**src/rtl/read_port_source.sv**
```systemverilog
// rtl/read_port_source.sv - producer-side FIFO endpoint for a core read port
// Buffers producer words and presents the head word with a registered Full flag.
module read_port_source #(
  parameter int WORD_WIDTH  = 36,
  parameter int DEPTH       = 4,
  parameter int COUNT_WIDTH = $clog2(DEPTH) + 1
) (
  input  logic                   clock,
  input  logic                   reset_n,
  input  logic [WORD_WIDTH-1:0]  in_data,
  input  logic                   in_valid,
  output logic                   in_ready,
  input  logic                   read_rden,
  output logic [WORD_WIDTH-1:0]  read_data_IO,
  output logic                   read_EF,
  output logic [COUNT_WIDTH-1:0] fill_count,
  output logic                   underflow
);

  localparam int AW = $clog2(DEPTH);
  localparam logic [COUNT_WIDTH-1:0] FULL_CNT = COUNT_WIDTH'(DEPTH);

  logic [WORD_WIDTH-1:0]  mem_q [DEPTH];
  logic [AW-1:0]          wr_ptr_q, wr_ptr_d;
  logic [AW-1:0]          rd_ptr_q, rd_ptr_d;
  logic [COUNT_WIDTH-1:0] count_q, count_d;
  logic                   in_ready_q, in_ready_d;
  logic                   read_ef_q, read_ef_d;
  logic                   underflow_q, underflow_d;
  logic                   push, pop;

  // Handshake qualifiers use only the registered flags, so no input reaches an output.
  assign push = in_valid & in_ready_q;
  assign pop  = read_rden & read_ef_q;

  always_comb begin
    wr_ptr_d    = wr_ptr_q;
    rd_ptr_d    = rd_ptr_q;
    underflow_d = underflow_q;
    if (push) wr_ptr_d = wr_ptr_q + AW'(1);
    if (pop)  rd_ptr_d = rd_ptr_q + AW'(1);
    if (read_rden && !read_ef_q) underflow_d = 1'b1;
    count_d    = count_q + COUNT_WIDTH'(push) - COUNT_WIDTH'(pop);
    in_ready_d = (count_d != FULL_CNT);
    read_ef_d  = (count_d != '0);
  end

  always_ff @(posedge clock or negedge reset_n) begin
    if (!reset_n) begin
      wr_ptr_q    <= '0;
      rd_ptr_q    <= '0;
      count_q     <= '0;
      in_ready_q  <= 1'b0;
      read_ef_q   <= 1'b0;
      underflow_q <= 1'b0;
    end else begin
      wr_ptr_q    <= wr_ptr_d;
      rd_ptr_q    <= rd_ptr_d;
      count_q     <= count_d;
      in_ready_q  <= in_ready_d;
      read_ef_q   <= read_ef_d;
      underflow_q <= underflow_d;
    end
  end

  // Storage is not reset; stale words stay hidden behind read_EF = 0.
  always_ff @(posedge clock) begin
    if (push) mem_q[wr_ptr_q] <= in_data;
  end

  assign read_data_IO = mem_q[rd_ptr_q];
  assign read_EF      = read_ef_q;
  assign in_ready     = in_ready_q;
  assign fill_count   = count_q;
  assign underflow    = underflow_q;

endmodule

```
**config.mk**
```make
export PLATFORM = asap7
export DESIGN_NAME = read_port_source
export DESIGN_NICKNAME = d
export VERILOG_FILES = /design/src/rtl/read_port_source.sv
export SDC_FILE = /design/constraint.sdc
export NUM_CORES = 1
export LEC_CHECK = 0
export ABC_CLOCK_PERIOD_IN_PS = 323
export BUFFER_PORTS_ARGS = -buffer_cell BUFx4_ASAP7_75t_R
export CORE_MARGIN = 1.2
export CORE_UTILIZATION = 65
export CORNER = BC
export CTS_BUF_LIST = BUFx2_ASAP7_75t_R
export CTS_CLUSTER_DIAMETER = 8
export DETAILED_ROUTE_END_ITERATION = 10
export GPL_TIMING_DRIVEN = 0
export PLACE_DENSITY = 0.95
export SLEW_MARGIN = 15
export SYNTH_ARGS = -nofsm -noshare
export SYNTH_HDL_FRONTEND = slang
export SYNTH_SLANG_ARGS = --single-unit
```
**constraint.sdc**
```tcl
# times in ps, capacitances in fF
create_clock -name clock -period 323 [get_ports clock]
set_input_delay 64.6 -clock clock [delete_from_list [all_inputs] [get_ports clock]]
set_output_delay 64.6 -clock clock [all_outputs]
set_load 2 [all_outputs]
```
# == Word-level counts from Yosys, hierarchy flattened ==
# Memory sizes are Yosys's and may differ from the RTL's.
# Index checks and enable logic that the tools add are counted.
# word_totals
regBits,10
mem_bits_rw,144
input_bits,40
output_inout_bits,42
word_cells,19
memories,1
# memory_table
name,depth,word_bits,rd,rd_clocked_by_memory_dff,wr,line_no,source
mem_q,4,36,1,0,1,23,logic [WORD_WIDTH-1:0] mem_q [DEPTH];
# op_classes
n_addsub,4
eq_ne,1
mux,2
bitwise_logic,2
reduce_logical,3
# op_table
cell,n
$add A2 B1 Y2 const B,2
$add A3 B1 Y3,1
$ne A3 B3 Y1 const B,1
$reduce_bool A3 Y1,1
$sub A3 B1 Y3,1
$and A1 B1 Y1,2
$mux W1,2
$logic_and A1 B1 Y1,1
$logic_not A1 Y1,1

# == Depth between registers and ports, before layout ==
# Gate-level depths: netlist of the first run.
# logic_depth
word_depth,4
ltp_mapped,9
depth_no_buf,8

# == Worst setup path before layout of the first run ==
# Ideal clock, no wire load.
# synth_timing
kind,input port to flip-flop
start,input port read_rden
end,"register in_ready_q, in the netlist in_ready"
setup_ps,14.7
arrival_time_ps,202.9
required_ps,308.3
path_slack_ps,105.4
path_stages,8
n_path_buf,1
path_cell_list,OA211x2 > BUFx6f > OAI21x1 > FAx1 > XNOR2x2 > XNOR2x2 > NAND2x1 > OR3x1
# synth_between
elab_chain_cells,3
# synth_lines
item,line_no,source
start: declaration,13,"input logic read_rden,"
$and A1 B1 Y1,34,assign pop = read_rden & read_ef_q;
$sub A3 B1 Y3,43,count_d = count_q + COUNT_WIDTH'(push) - COUNT_WIDTH'(pop);
named net count_d[2],26,"logic [COUNT_WIDTH-1:0] count_q, count_d;"
$ne A3 B3 Y1,44,in_ready_d = (count_d != FULL_CNT);
named net in_ready_d,27,"logic in_ready_q, in_ready_d;"
end signal: assignment,60,in_ready_q <= in_ready_d;
end: declaration,27,
# The timed path passes the listed nets, and every way through them passes these cells.
# A chain may end at the register's enable or synchronous reset.

# == Worst setup path in the final report of the first run ==
# layout_timing
start,register rd_ptr_q[1]
end,output port read_data_IO[29]
# layout_between
elab_chain_cells,1
# layout_lines
item,line_no,source
start: declaration,25,"logic [AW-1:0] rd_ptr_q, rd_ptr_d;"
start signal: assignment,58,rd_ptr_q <= rd_ptr_d;
$mem_v2 Z4 W36,--,
end: declaration,14,"output logic [WORD_WIDTH-1:0] read_data_IO,"
# Every way passes these cells.

==> results of run 1 <==
==> layer usage <==
| metal | vias to the layer above | wire length, µm |
|---|---|---|
| M1 | 2754 | - |
| M2 | 3727 | 696 |
| M3 | 506 | 1020 |
| M4 | 66 | 231 |
| M5 | 0 | 63 |
| M6 | 0 | 0 |
| M7 | - | 0 |
==> kinds of logic after synthesis <==
family | Yosys count | synth area share
flip-flops | 154 | 0.456
AO/OA/AOI/OAI | 258 | 0.241
XOR/XNOR | 5 | 0.00798
adder cells (fa/ha/maj) | 1 | 0.00203
buffers and inverters | 139 | 0.0913
other | 1 | 0.000435
AND/OR/NAND/NOR | 230 | 0.202
==> registers in the layout, summed over array words and instances, names as in the netlist <==
register,count
read_EF,1
fill_count,3
in_ready,1
rd_ptr_q,2
underflow,1
mem_q,144
wr_ptr_q,2
==> cell usage in the layout, fill, tap and decap left out, types with 10 or more instances in the layout <==
| cell type | instances |
|---|---|
| AND2x2 | 35 |
| AO21x1 | 186 |
| AO21x2 | 28 |
| BUFx2 | 53 |
| BUFx4 | 81 |
| BUFx6f | 13 |
| DFFASRHQNx1 | 10 |
| DFFHQNx1 | 144 |
| INVx1 | 79 |
| INVx2 | 10 |
| NAND2x1 | 37 |
| NOR2x1 | 144 |
| OA211x2 | 38 |
| TIEHIx1 | 10 |
==> path summary, 6_finish.rpt <==
| kind | start | end | slack, ps | cells past startpoint |
|---|---|---|---|---|
| worst min register to register | underflow$_DFFE_PN0P_ | underflow$_DFFE_PN0P_ | 47 | 2 |
| worst min-delay path | reset_n | fill_count[1]$_DFF_PN0_ | 11 | 2 |
| worst max register to register | read_EF$_DFF_PN0_ | in_ready$_DFF_PN0_ | 93 | 9 |
| max in group asynchronous | reset_n | rd_ptr_q[0]$_DFFE_PN0P_ | 295 | 2 |
| min in group clock | read_rden | underflow$_DFFE_PN0P_ | 20 | 2 |
| worst max-delay path | rd_ptr_q[1]$_DFFE_PN0P_ | read_data_IO[29] | 18 | 6 |
==> timing repair <==
| action | CTS | global route |
|---|---|---|
| setup buffers | 0 | 0 |
| endpoints found under the hold margin | 10 | 0 |
| hold buffers | 1 | 0 |
==> power by group through the flow <==
stage | Combinational [mW] | Sequential [mW] | Clock, mW
2_1_floorplan | 1.78 | 1.65 | 0
3_3_place_gp | 2.25 | 1.66 | 0
3_5_place_dp | 2.29 | 1.67 | 0
4_1_cts | 2.30 | 1.64 | 0.347
5_1_grt | 2.40 | 1.66 | 0.366
6_report | 2.30 | 1.64 | 0.348
==> layout make-up <==
type | count | share of cell area
clock inverters | 11 | 0.00626
multi-input cells | 494 | 0.399
well taps | 90 | 0.0230
inverters | 84 | 0.0332
clock buffers | 21 | 0.0134
plain buffers | 55 | 0.0472
tie cells | 10 | 0.00383
repair buffers | 82 | 0.0731
flip-flops and latches | 154 | 0.401
==> through the flow <==
| step | cell area (µm²) | utilization | power (mW) |
|---|---|---|---|
| floorplan | 101 | - | 3.43 |
| global placement | 112 | 0.744 | 3.91 |
| detailed placement | 112 | 0.744 | 3.97 |
| CTS | 114 | 0.759 | 4.29 |
| global route | 114 | 0.759 | 4.42 |
| finish | 114 | 0.759 | 4.29 |
==> cell usage after synthesis (all sizes together) <==
master     number
FA              1
AO21          214
DFFHQN        144
OR4             2
OA211          38
BUF            55
AND3            2
NAND2          37
OR2             4
OAI21           2
AND2           35
DFFASRHQN      10
XNOR2           5
TIEHI           1
INV            84
NOR2          144
OA21            4
NOR3            1
OR3             2
AND4            3
==> flow_summary_export.csv, run 1 <==
group,metric,value,unit
layout,antenna_cells,0,
power,p_seq_frac,0.382,
layout,nFillCells,732,
clocking,clk_path_buf_depth,2,
global_routing,use_m3,0.237,
route,via_per_inst,7.05,
layout,regArea,45.8,µm²
power,p_int,2.77,mW
timing,setup_tns,0,ps
yosys,ys_seq_area_frac,0.456,
floorplanning,row_count,45,
timing,finalSetupViolations,0,
timing,finalCriticalPeriod,305,ps
floorplanning,core,150,µm²
clocking,clock-root-buffer,"BUFx2",
global_routing,gr-usage-m2,0.243,
power,netSwitchingFraction,0.355,
setup_path,required,258,ps
setup_path,arrival,240,ps
power,switchingPower,1.52,mW
place,dpl_worst_slack,78.7,ps
clocking,numCtsBuffers,17,
layout,area_growth,13.5,%
floorplanning,die_x,14.8,µm
route,vias,7053,
place,hpwl,1460,µm
clocking,cts.repair.resized,0,
setup_path,path_buf_inv,4,
yosys,synth.yosys.warnings,1,
clocking,cts.htree.levels,4,
power,power_frac_comb,0.537,
timing,slew_viol_final,0,
clocking,cts.sinks,154,
layout,final_cells,1001,
timing,max_freq,3.28,GHz
layout,multi_input_area,45.5,µm²
setup_path,crit_fanout,10,
job,maxCapViolCount,0,
yosys,avgSynthCellArea,0.128,µm²
layout,final_nets,939,
floorplanning,io_pins,82,
place,io_buffer_count,81,
global_routing,grt_max_degree,17,
clocking,clkSlewWorstSetupHoldPaths,28,ps
timing,hold_viol,0,
setup_path,cp_cell_sequence,"BUFx3 > INVx2 > BUFx2 > OA211x2 > AO21x1 > BUFx4",
outcome,status,"completed",
setup_path,end_kind,"output pin",
yosys,netlist.area_leader.share,0.418,
setup_path,path_class,"register to output pin",
floorplanning,dieHeight,14.8,µm
global_routing,track_usage,0.112,
timing,holdWs,10.5,ps
setup_path,start_kind,"register",
power,p_per_area,37600,mW/mm²
power,p_leak,68.1,nW
power,power_frac_clock,0.081,
place,place_congestion,0.564,
place,dp_cells,968,
global_routing,grt_util_m4,0.0291,
global_routing,busiest_layer,"M2",
timing,rsz0062_at_grt,"no",
hold_path,hp-class,"input pin to asynchronous set/reset pin",
timing,tightest_slew,56.3,ps
global_routing,grt_overflow,0,
yosys,synth.area.top_cells,"DFFHQNx1 42%, AO21x1 16%, NOR2x1 13%",
setup_path,max_stage_delay,43,ps
timing,fin_ws,17.9,ps
yosys,yosys.area.top_type,"DFFHQNx1",
clocking,cts_tree,"built",
yosys,syn_inst,788,
layout,drive_gt1_frac,0.317,
global_routing,grt_pass1_wl,3250,µm
route,routedWlPerCell,2.01,µm
route,wl,2010,µm
global_routing,grt_pass1_vias,6900,
yosys,synth.ff_latch_count,154,
route,drt-pass1-iter-count,4,
yosys,synth_cell_types,28,
timing,fin_crit_sh,0.945,
route,antenna_left,0,
yosys,synthesis.area,100,µm²
timing,maxSlewHeadroom,0.824,
route,drc,0,
setup_path,cp_top_family,"buffers and inverters",
floorplanning,die-area,220,µm²
floorplanning,initial_core_util,0.669,
route,drt_iter0_drc,138,
timing,finClkSkew,4.49,ps
clocking,clkLatencyLatePin,60,ps
power,vdd_drop_max,7860,µV
setup_path,slowest_stage,"DFFASRHQNx1",
No activity file was read; power rests on OpenSTA's default activity.
==> run 2, diff against run 1 <==
--- a/config.mk
+++ b/config.mk
@@ -5,6 +5,7 @@
 export SDC_FILE = /design/constraint.sdc
 export NUM_CORES = 1
 export LEC_CHECK = 0
+export ABC_AREA = 1
 export ABC_CLOCK_PERIOD_IN_PS = 323
 export BUFFER_PORTS_ARGS = -buffer_cell BUFx4_ASAP7_75t_R
 export CORE_MARGIN = 1.2
@@ -19,3 +20,4 @@
 export SYNTH_ARGS = -nofsm -noshare
 export SYNTH_HDL_FRONTEND = slang
 export SYNTH_SLANG_ARGS = --single-unit
+export TNS_END_PERCENT = 50
==> run 2 against run 1 <==
Critical path depth increased by 1. Clock skew is 0.58 ps higher. Flip-flop and latch count stayed put. Total power shrank 0.55%. Worst setup slack got worse by 1.2 ps. Clock-buffer cell count shrank 1. Final cell count decreased by 7.3%. Non-clock buffer count is 1 lower. Register-to-register slack better by 7 ps.
==> flow_summary_export.csv, run 2 <==
group,metric,value,unit
global_routing,grt_overflow,0,
clocking,numCtsBuffers,17,
route,dr_wl_m3,983,µm
route,via_per_inst,7.30,
setup_path,max_stage_delay,45,ps
timing,max_freq,3.27,GHz
power,vdd_drop_max,7710,µV
timing,hold_viol,0,
timing,maxSlewHeadroom,0.847,
route,wl,1970,µm
clocking,cts_tree,"built",
setup_path,path_class,"register to output pin",
yosys,synth.ff_latch_count,154,
setup_path,worst_path_most_repeated_cell,"AO21x1",
layout,antenna_cells,0,
route,top_layer,"M5",
layout,final_nets,868,
floorplanning,die_x,14.8,µm
yosys,netlist.area_leader.share,0.422,
route,routedWlPerCell,2.12,µm
timing,setup_tns,0,ps
floorplanning,row_count,45,
route,wl_m2,675,µm
setup_path,cp_top_family,"buffers and inverters",
yosys,synth-main-ff-cell,"DFFHQNx1",
layout,final_cell_mix,"185 x NAND2x1, 145 x AO21x1, 144 x OA21x2, 144 x DFFHQNx1, 81 x BUFx4",
yosys,synth.most_common_cell,"NAND2x1",
place,dpl_worst_slack,77.1,ps
yosys,synth.area.top_cells,"DFFHQNx1 42%, NAND2x1 16%, OA21x2 15%",
floorplanning,die-area,218,µm²
timing,fin_ws,16.7,ps
route,antenna_left,0,
global_routing,track_usage,0.113,
route,drc,0,
timing,slew_viol_final,0,
place,hpwl,1370,µm
yosys,yosys.area.top_type,"DFFHQNx1",
clocking,cts.sinks,154,
yosys,ys_seq_area_frac,0.460,
clocking,cts.htree.levels,4,
setup_path,crit_fanout,10,
layout,area_growth,13.6,%
place,io_buffer_count,81,
setup_path,path_buf_inv,4,
timing,fin_crit_sh,0.948,
clocking,clk_path_buf_depth,2,
layout,largest_reg_flops,144,
place,place_congestion,0.564,
setup_path,arrival,242,ps
route,drt-pass1-iter-count,3,
layout,final_common_cell,"NAND2x1",
route,drt_iter0_drc,124,
job,maxCapViolCount,0,
timing,finalCriticalPeriod,306,ps
floorplanning,io_pins,82,
global_routing,grt_max_degree,17,
route,vias,6777,
global_routing,grt_pass1_wl,3140,µm
clocking,clkSlewWorstSetupHoldPaths,30,ps
setup_path,required,258,ps
layout,regMostFlops,"mem_q",
yosys,synth_cell_types,24,
global_routing,grt_pass1_vias,6466,
yosys,avgSynthCellArea,0.139,µm²
setup_path,end_kind,"output pin",
yosys,async_flop_share,0.0649,
clocking,clkLatencyLatePin,60,ps
yosys,ys_top_cells_by_count,"185 x NAND2x1, 145 x AO21x1, 144 x DFFHQNx1, 144 x OA21x2, 21 x BUFx2",
layout,drive_gt1_frac,0.388,
timing,finalSetupViolations,0,
clocking,clock-root-buffer,"BUFx2",
power,p_leak,71.6,nW
setup_path,cp_cell_sequence,"BUFx4f > INVx2 > BUFx2 > AO21x1 > AO21x1 > NAND2x1 > BUFx4",
yosys,syn_inst,717,
clocking,cts.repair.resized,0,
floorplanning,core,150,µm²
floorplanning,dieHeight,14.8,µm
route,dr_wl_m4,255,µm
timing,finClkSkew,5.07,ps
power,p_per_area,37700,mW/mm²
yosys,synthesis.area,99.5,µm²
yosys,synth.yosys.warnings,1,
timing,rsz0062_at_grt,"no",
floorplanning,initial_core_util,0.665,
setup_path,slowest_stage,"DFFASRHQNx1",
timing,tightest_slew,49.0,ps
setup_path,start_kind,"register",
outcome,status,"completed",
hold_path,hp-class,"input pin to asynchronous set/reset pin",
-- run 2: changes by cell type after synthesis, sizes merged, moves of 3 or more --
cell   previous run  this run
AND4              3         0
AND2             35         1
OA211            38         0
XNOR2             5         0
XOR2              0         7
INV              84        13
OR2               4         0
NAND2            37       186
NOR2            144         5
OA21              4       144
AO21            214       145
-- run 2: logic make-up (layout without fill, tap and decap cells) --
logic type | after synthesis | in the layout | share of synthesized area
buf+inv | 67 | 179 | 0.0748
fa+ha+maj | 1 | 1 | 0.00205
flops | 154 | 154 | 0.460
other cells | 1 | 10 | 0.000439
simple gates | 196 | 196 | 0.174
compound gates | 291 | 291 | 0.277
xor+xnor | 7 | 7 | 0.0113
-- run 2: repair_timing --
item,4_1_cts,5_1_grt
hold buffers,1,0
setup endpoints to repair,0,0
endpoints found under the hold margin,10,0
setup buffers,0,0
-- run 2: cell type report --
cell class	count	area, µm²
Tie cell	10	0.437
Sequential cell	154	45.8
Multi-Input combinational cell	495	46.3
Clock inverter	10	0.700
Clock buffer	20	1.46
Inverter	13	0.700
Tap cell	90	2.62
Buffer	54	6.75
Fill cell	713	36.5
Timing Repair Buffer	82	8.34
-- run 2: metal layers --
layer / track usage / vias up
M2: 0.249 / 3662
M5: 0.0297 / 0
M6: 0 / 0
M1: - / 2599
M3: 0.235 / 464
M4: 0.0358 / 52
M7: 0 / -
-- run 2: path summary, 6_finish.rpt --
kind | slack, ps | cells past startpoint | to | startpoint
worst max register to register | 99 | 8 | in_ready$_DFF_PN0_ | in_ready$_DFF_PN0_
worst max-delay path | 17 | 7 | read_data_IO[7] | rd_ptr_q[1]$_DFFE_PN0P_
worst min register to register | 45 | 2 | mem_q[2][10]$_DFFE_PP_ | mem_q[2][10]$_DFFE_PP_
max in group asynchronous | 294 | 2 | wr_ptr_q[0]$_DFFE_PN0P_ | reset_n
min in group clock | 23 | 2 | mem_q[3][24]$_DFFE_PP_ | in_data[24]
worst min-delay path | 10 | 2 | fill_count[2]$_DFF_PN0_ | reset_n
-- run 2: where the power goes --
part / switching (mW) / internal (mW) / leakage [nW]
Combinational: 1.00 / 1.32 / 48.5
Clock: 0.252 / 0.0969 / 1.33
Sequential: 0.246 / 1.35 / 21.8
-- run 2: metrics by stage --
| stage | total power [mW] | area, µm² | std cells | utilization | hold WS, ps |
|---|---|---|---|---|---|
| 2_1_floorplan | 3.43 | 99.9 | 726 | - | 43.0 |
| 3_3_place_gp | 3.90 | 111 | 897 | 0.741 | 43.9 |
| 3_5_place_dp | 3.94 | 111 | 897 | 0.741 | 43.9 |
| 4_1_cts | 4.27 | 113 | 928 | 0.756 | 8.81 |
| 5_1_grt | 4.39 | 113 | 928 | 0.756 | 4.47 |
| 6_report | 4.27 | 113 | 928 | 0.756 | 9.79 |
-- run 2: worst register-to-register path, delay by kind of cell, from the launching register on --
family	cells	stage delay [ps]
buffers and inverters	1	10
flip-flops	1	63
adder cells (fa/ha/maj)	1	20
AND/OR/NAND/NOR	3	51
XOR/XNOR	2	55
AO/OA/AOI/OAI	1	15
==> run 3, diff against run 2 <==
--- a/config.mk
+++ b/config.mk
@@ -9,13 +9,13 @@
 export ABC_CLOCK_PERIOD_IN_PS = 323
 export BUFFER_PORTS_ARGS = -buffer_cell BUFx4_ASAP7_75t_R
 export CORE_MARGIN = 1.2
-export CORE_UTILIZATION = 65
+export CORE_UTILIZATION = 41
 export CORNER = BC
 export CTS_BUF_LIST = BUFx2_ASAP7_75t_R
 export CTS_CLUSTER_DIAMETER = 8
 export DETAILED_ROUTE_END_ITERATION = 10
 export GPL_TIMING_DRIVEN = 0
-export PLACE_DENSITY = 0.95
+export PLACE_DENSITY = 0.72
 export SLEW_MARGIN = 15
 export SYNTH_ARGS = -nofsm -noshare
 export SYNTH_HDL_FRONTEND = slang
==> run 3 against run 2 <==
First-iteration DRC count down 24%. Largest cell class unchanged. Final cell count grew 2.7%. Combinational power about the same. Via count fell by 4.5%. Sequential power is essentially flat. Global-route usage shrank 3.7 points. Final area grew 0.74%. Largest power group unchanged. Fmax is 1.0% higher. Die area grew 48%. Highest routed layer unchanged. Register-to-register slack gained 3 ps.
==> flow_summary_export.csv, run 3 (synthesis results as in run 2) <==
group,metric,value,unit
setup_path,rr_worst_depth,8,
setup_path,r2r_end,"in_ready$_DFF_PN0_",
timing,rsz0062_at_grt,"no",
clocking,clk_path_buf_depth,2,
layout,nFillCells,1237,
clocking,postCtsSetupBuffers,0,
power,p_per_area,37400,mW/mm²
layout,largest_reg_flops,144,
setup_path,r2r_start,"in_ready$_DFF_PN0_",
clocking,cts.repair.resized,0,
timing,finalCriticalPeriod,303,ps
timing,tightest_slew,50.8,ps
floorplanning,io_pins,82,
setup_path,regToRegSetupSlack,102,ps
layout,fin_util,0.477,
timing,slew_viol_final,0,
timing,max_freq,3.30,GHz
setup_path,arrival,239,ps
place,place_congestion,0.541,
power,vdd_drop_max,9490,µV
layout,drive_gt1_frac,0.389,
setup_path,cp_cell_sequence,"BUFx4f > INVx2 > BUFx2 > AO21x1 > AO21x1 > NAND2x1 > BUFx4",
layout,final_common_cell,"NAND2x1",
setup_path,required,258,ps
clocking,clkSlewWorstSetupHoldPaths,29,ps
floorplanning,die_x,18.0,µm
global_routing,grt_max_degree,17,
outcome,status,"completed",
setup_path,max_stage_delay,45,ps
clocking,postCtsHoldBufs,1,
job,maxCapViolCount,0,
layout,antenna_cells,0,
clocking,cts.htree.levels,4,
place,dpl_worst_slack,78.5,ps
route,routedWlPerCell,2.10,µm
clocking,cts.sinks,154,
floorplanning,core,239,µm²
route,via_per_inst,6.79,
route,drc,0,
setup_path,crit_fanout,10,
global_routing,grt_pass1_vias,6207,
clocking,clock-root-buffer,"BUFx2",
global_routing,track_usage,0.0760,
layout,final_nets,868,
hold_path,hp-class,"input pin to asynchronous set/reset pin",
route,wl,2000,µm
floorplanning,row_count,57,
floorplanning,die-area,323,µm²
floorplanning,initial_core_util,0.417,
timing,hold_viol,0,
global_routing,grt_overflow,0,
route,drt-pass1-iter-count,3,
setup_path,worst_path_most_repeated_cell,"AO21x1",
timing,setup_tns,0,ps
layout,regMostFlops,"mem_q",
setup_path,slowest_stage,"DFFASRHQNx1",
floorplanning,dieHeight,18.0,µm
route,antenna_left,0,
route,drt_iter0_drc,94,
clocking,cts_tree,"built",
place,hpwl,1380,µm
setup_path,path_class,"register to output pin",
timing,maxSlewHeadroom,0.841,
global_routing,grt_pass1_wl,3130,µm
layout,area_growth,14.4,%
clocking,numCtsBuffers,17,
timing,fin_ws,19.8,ps
timing,fin_crit_sh,0.939,
layout,final_cell_mix,"185 x NAND2x1, 145 x AO21x1, 144 x OA21x2, 144 x DFFHQNx1, 81 x BUFx4",
setup_path,end_kind,"output pin",
power,finalPower,4.26,mW
route,vias,6469,
setup_path,start_kind,"register",
timing,finClkSkew,4.97,ps
place,io_buffer_count,81,
power,p_leak,71.7,nW
timing,finalSetupViolations,0,
clocking,clkLatencyLatePin,60,ps
## run 3: changes by cell type in the layout (fill, tap and decap cells not counted), sizes merged
cell,delta
BUF,-2
INV,+3
## run 3: per-stage QoR
step	instances	instance area (µm²)	hold WS (ps)
final	953	114	10.4
after floorplan	726	99.9	43.0
after global routing	953	114	5.21
after global placement	921	112	43.9
after CTS	953	114	7.68
after detailed placement	921	112	44.0
## run 3: where the power goes
| part | switching (mW) | internal [mW] |
|---|---|---|
| clock network | 0.268 | 0.0965 |
| logic | 0.984 | 1.32 |
| registers | 0.240 | 1.35 |
| total | 1.49 | 2.77 |
## run 3: critical path, delay by kind of cell (launching register included)
kind / cells / cell delay [ps]
buffers and inverters: 4 / 83
flip-flops: 1 / 45
AO/OA/AOI/OAI: 2 / 38
AND/OR/NAND/NOR: 1 / 9
## run 3: cell type report
cell class	instances	area (µm²)	area share
multi-input cells	495	46.3	0.406
well taps	114	3.32	0.0292
tie cells	10	0.437	0.00384
clock inverters	13	0.977	0.00858
clock buffers	18	1.31	0.0115
repair buffers	82	8.34	0.0732
flip-flops and latches	154	45.8	0.402
inverters	13	0.700	0.00615
plain buffers	54	6.75	0.0593
## run 3: worst max-delay path by stage
stage                                  startpoint                  to  slack (ps)  depth (start not counted)
after floorplan                          in_valid  in_ready$_DFF_PN0_         106                          9
after CTS                 rd_ptr_q[1]$_DFFE_PN0P_    read_data_IO[22]          17                          7
final                     rd_ptr_q[1]$_DFFE_PN0P_    read_data_IO[28]          20                          7
after global placement                   in_valid  in_ready$_DFF_PN0_          80                         10
after global routing      rd_ptr_q[1]$_DFFE_PN0P_    read_data_IO[28]           6                          7
after detailed placement                 in_valid  in_ready$_DFF_PN0_          78                         10
## run 3: layer usage
| layer | vias up | global-route usage | routed length [µm] |
|---|---|---|---|
| M4 | 49 | 0.0247 | 164 |
| M3 | 293 | 0.146 | 920 |
| M5 | 0 | 0.0172 | 49 |
| M1 | 2600 | - | - |
| M2 | 3527 | 0.184 | 863 |
| M7 | - | 0 | 0 |
| M6 | 0 | 0 | 0 |
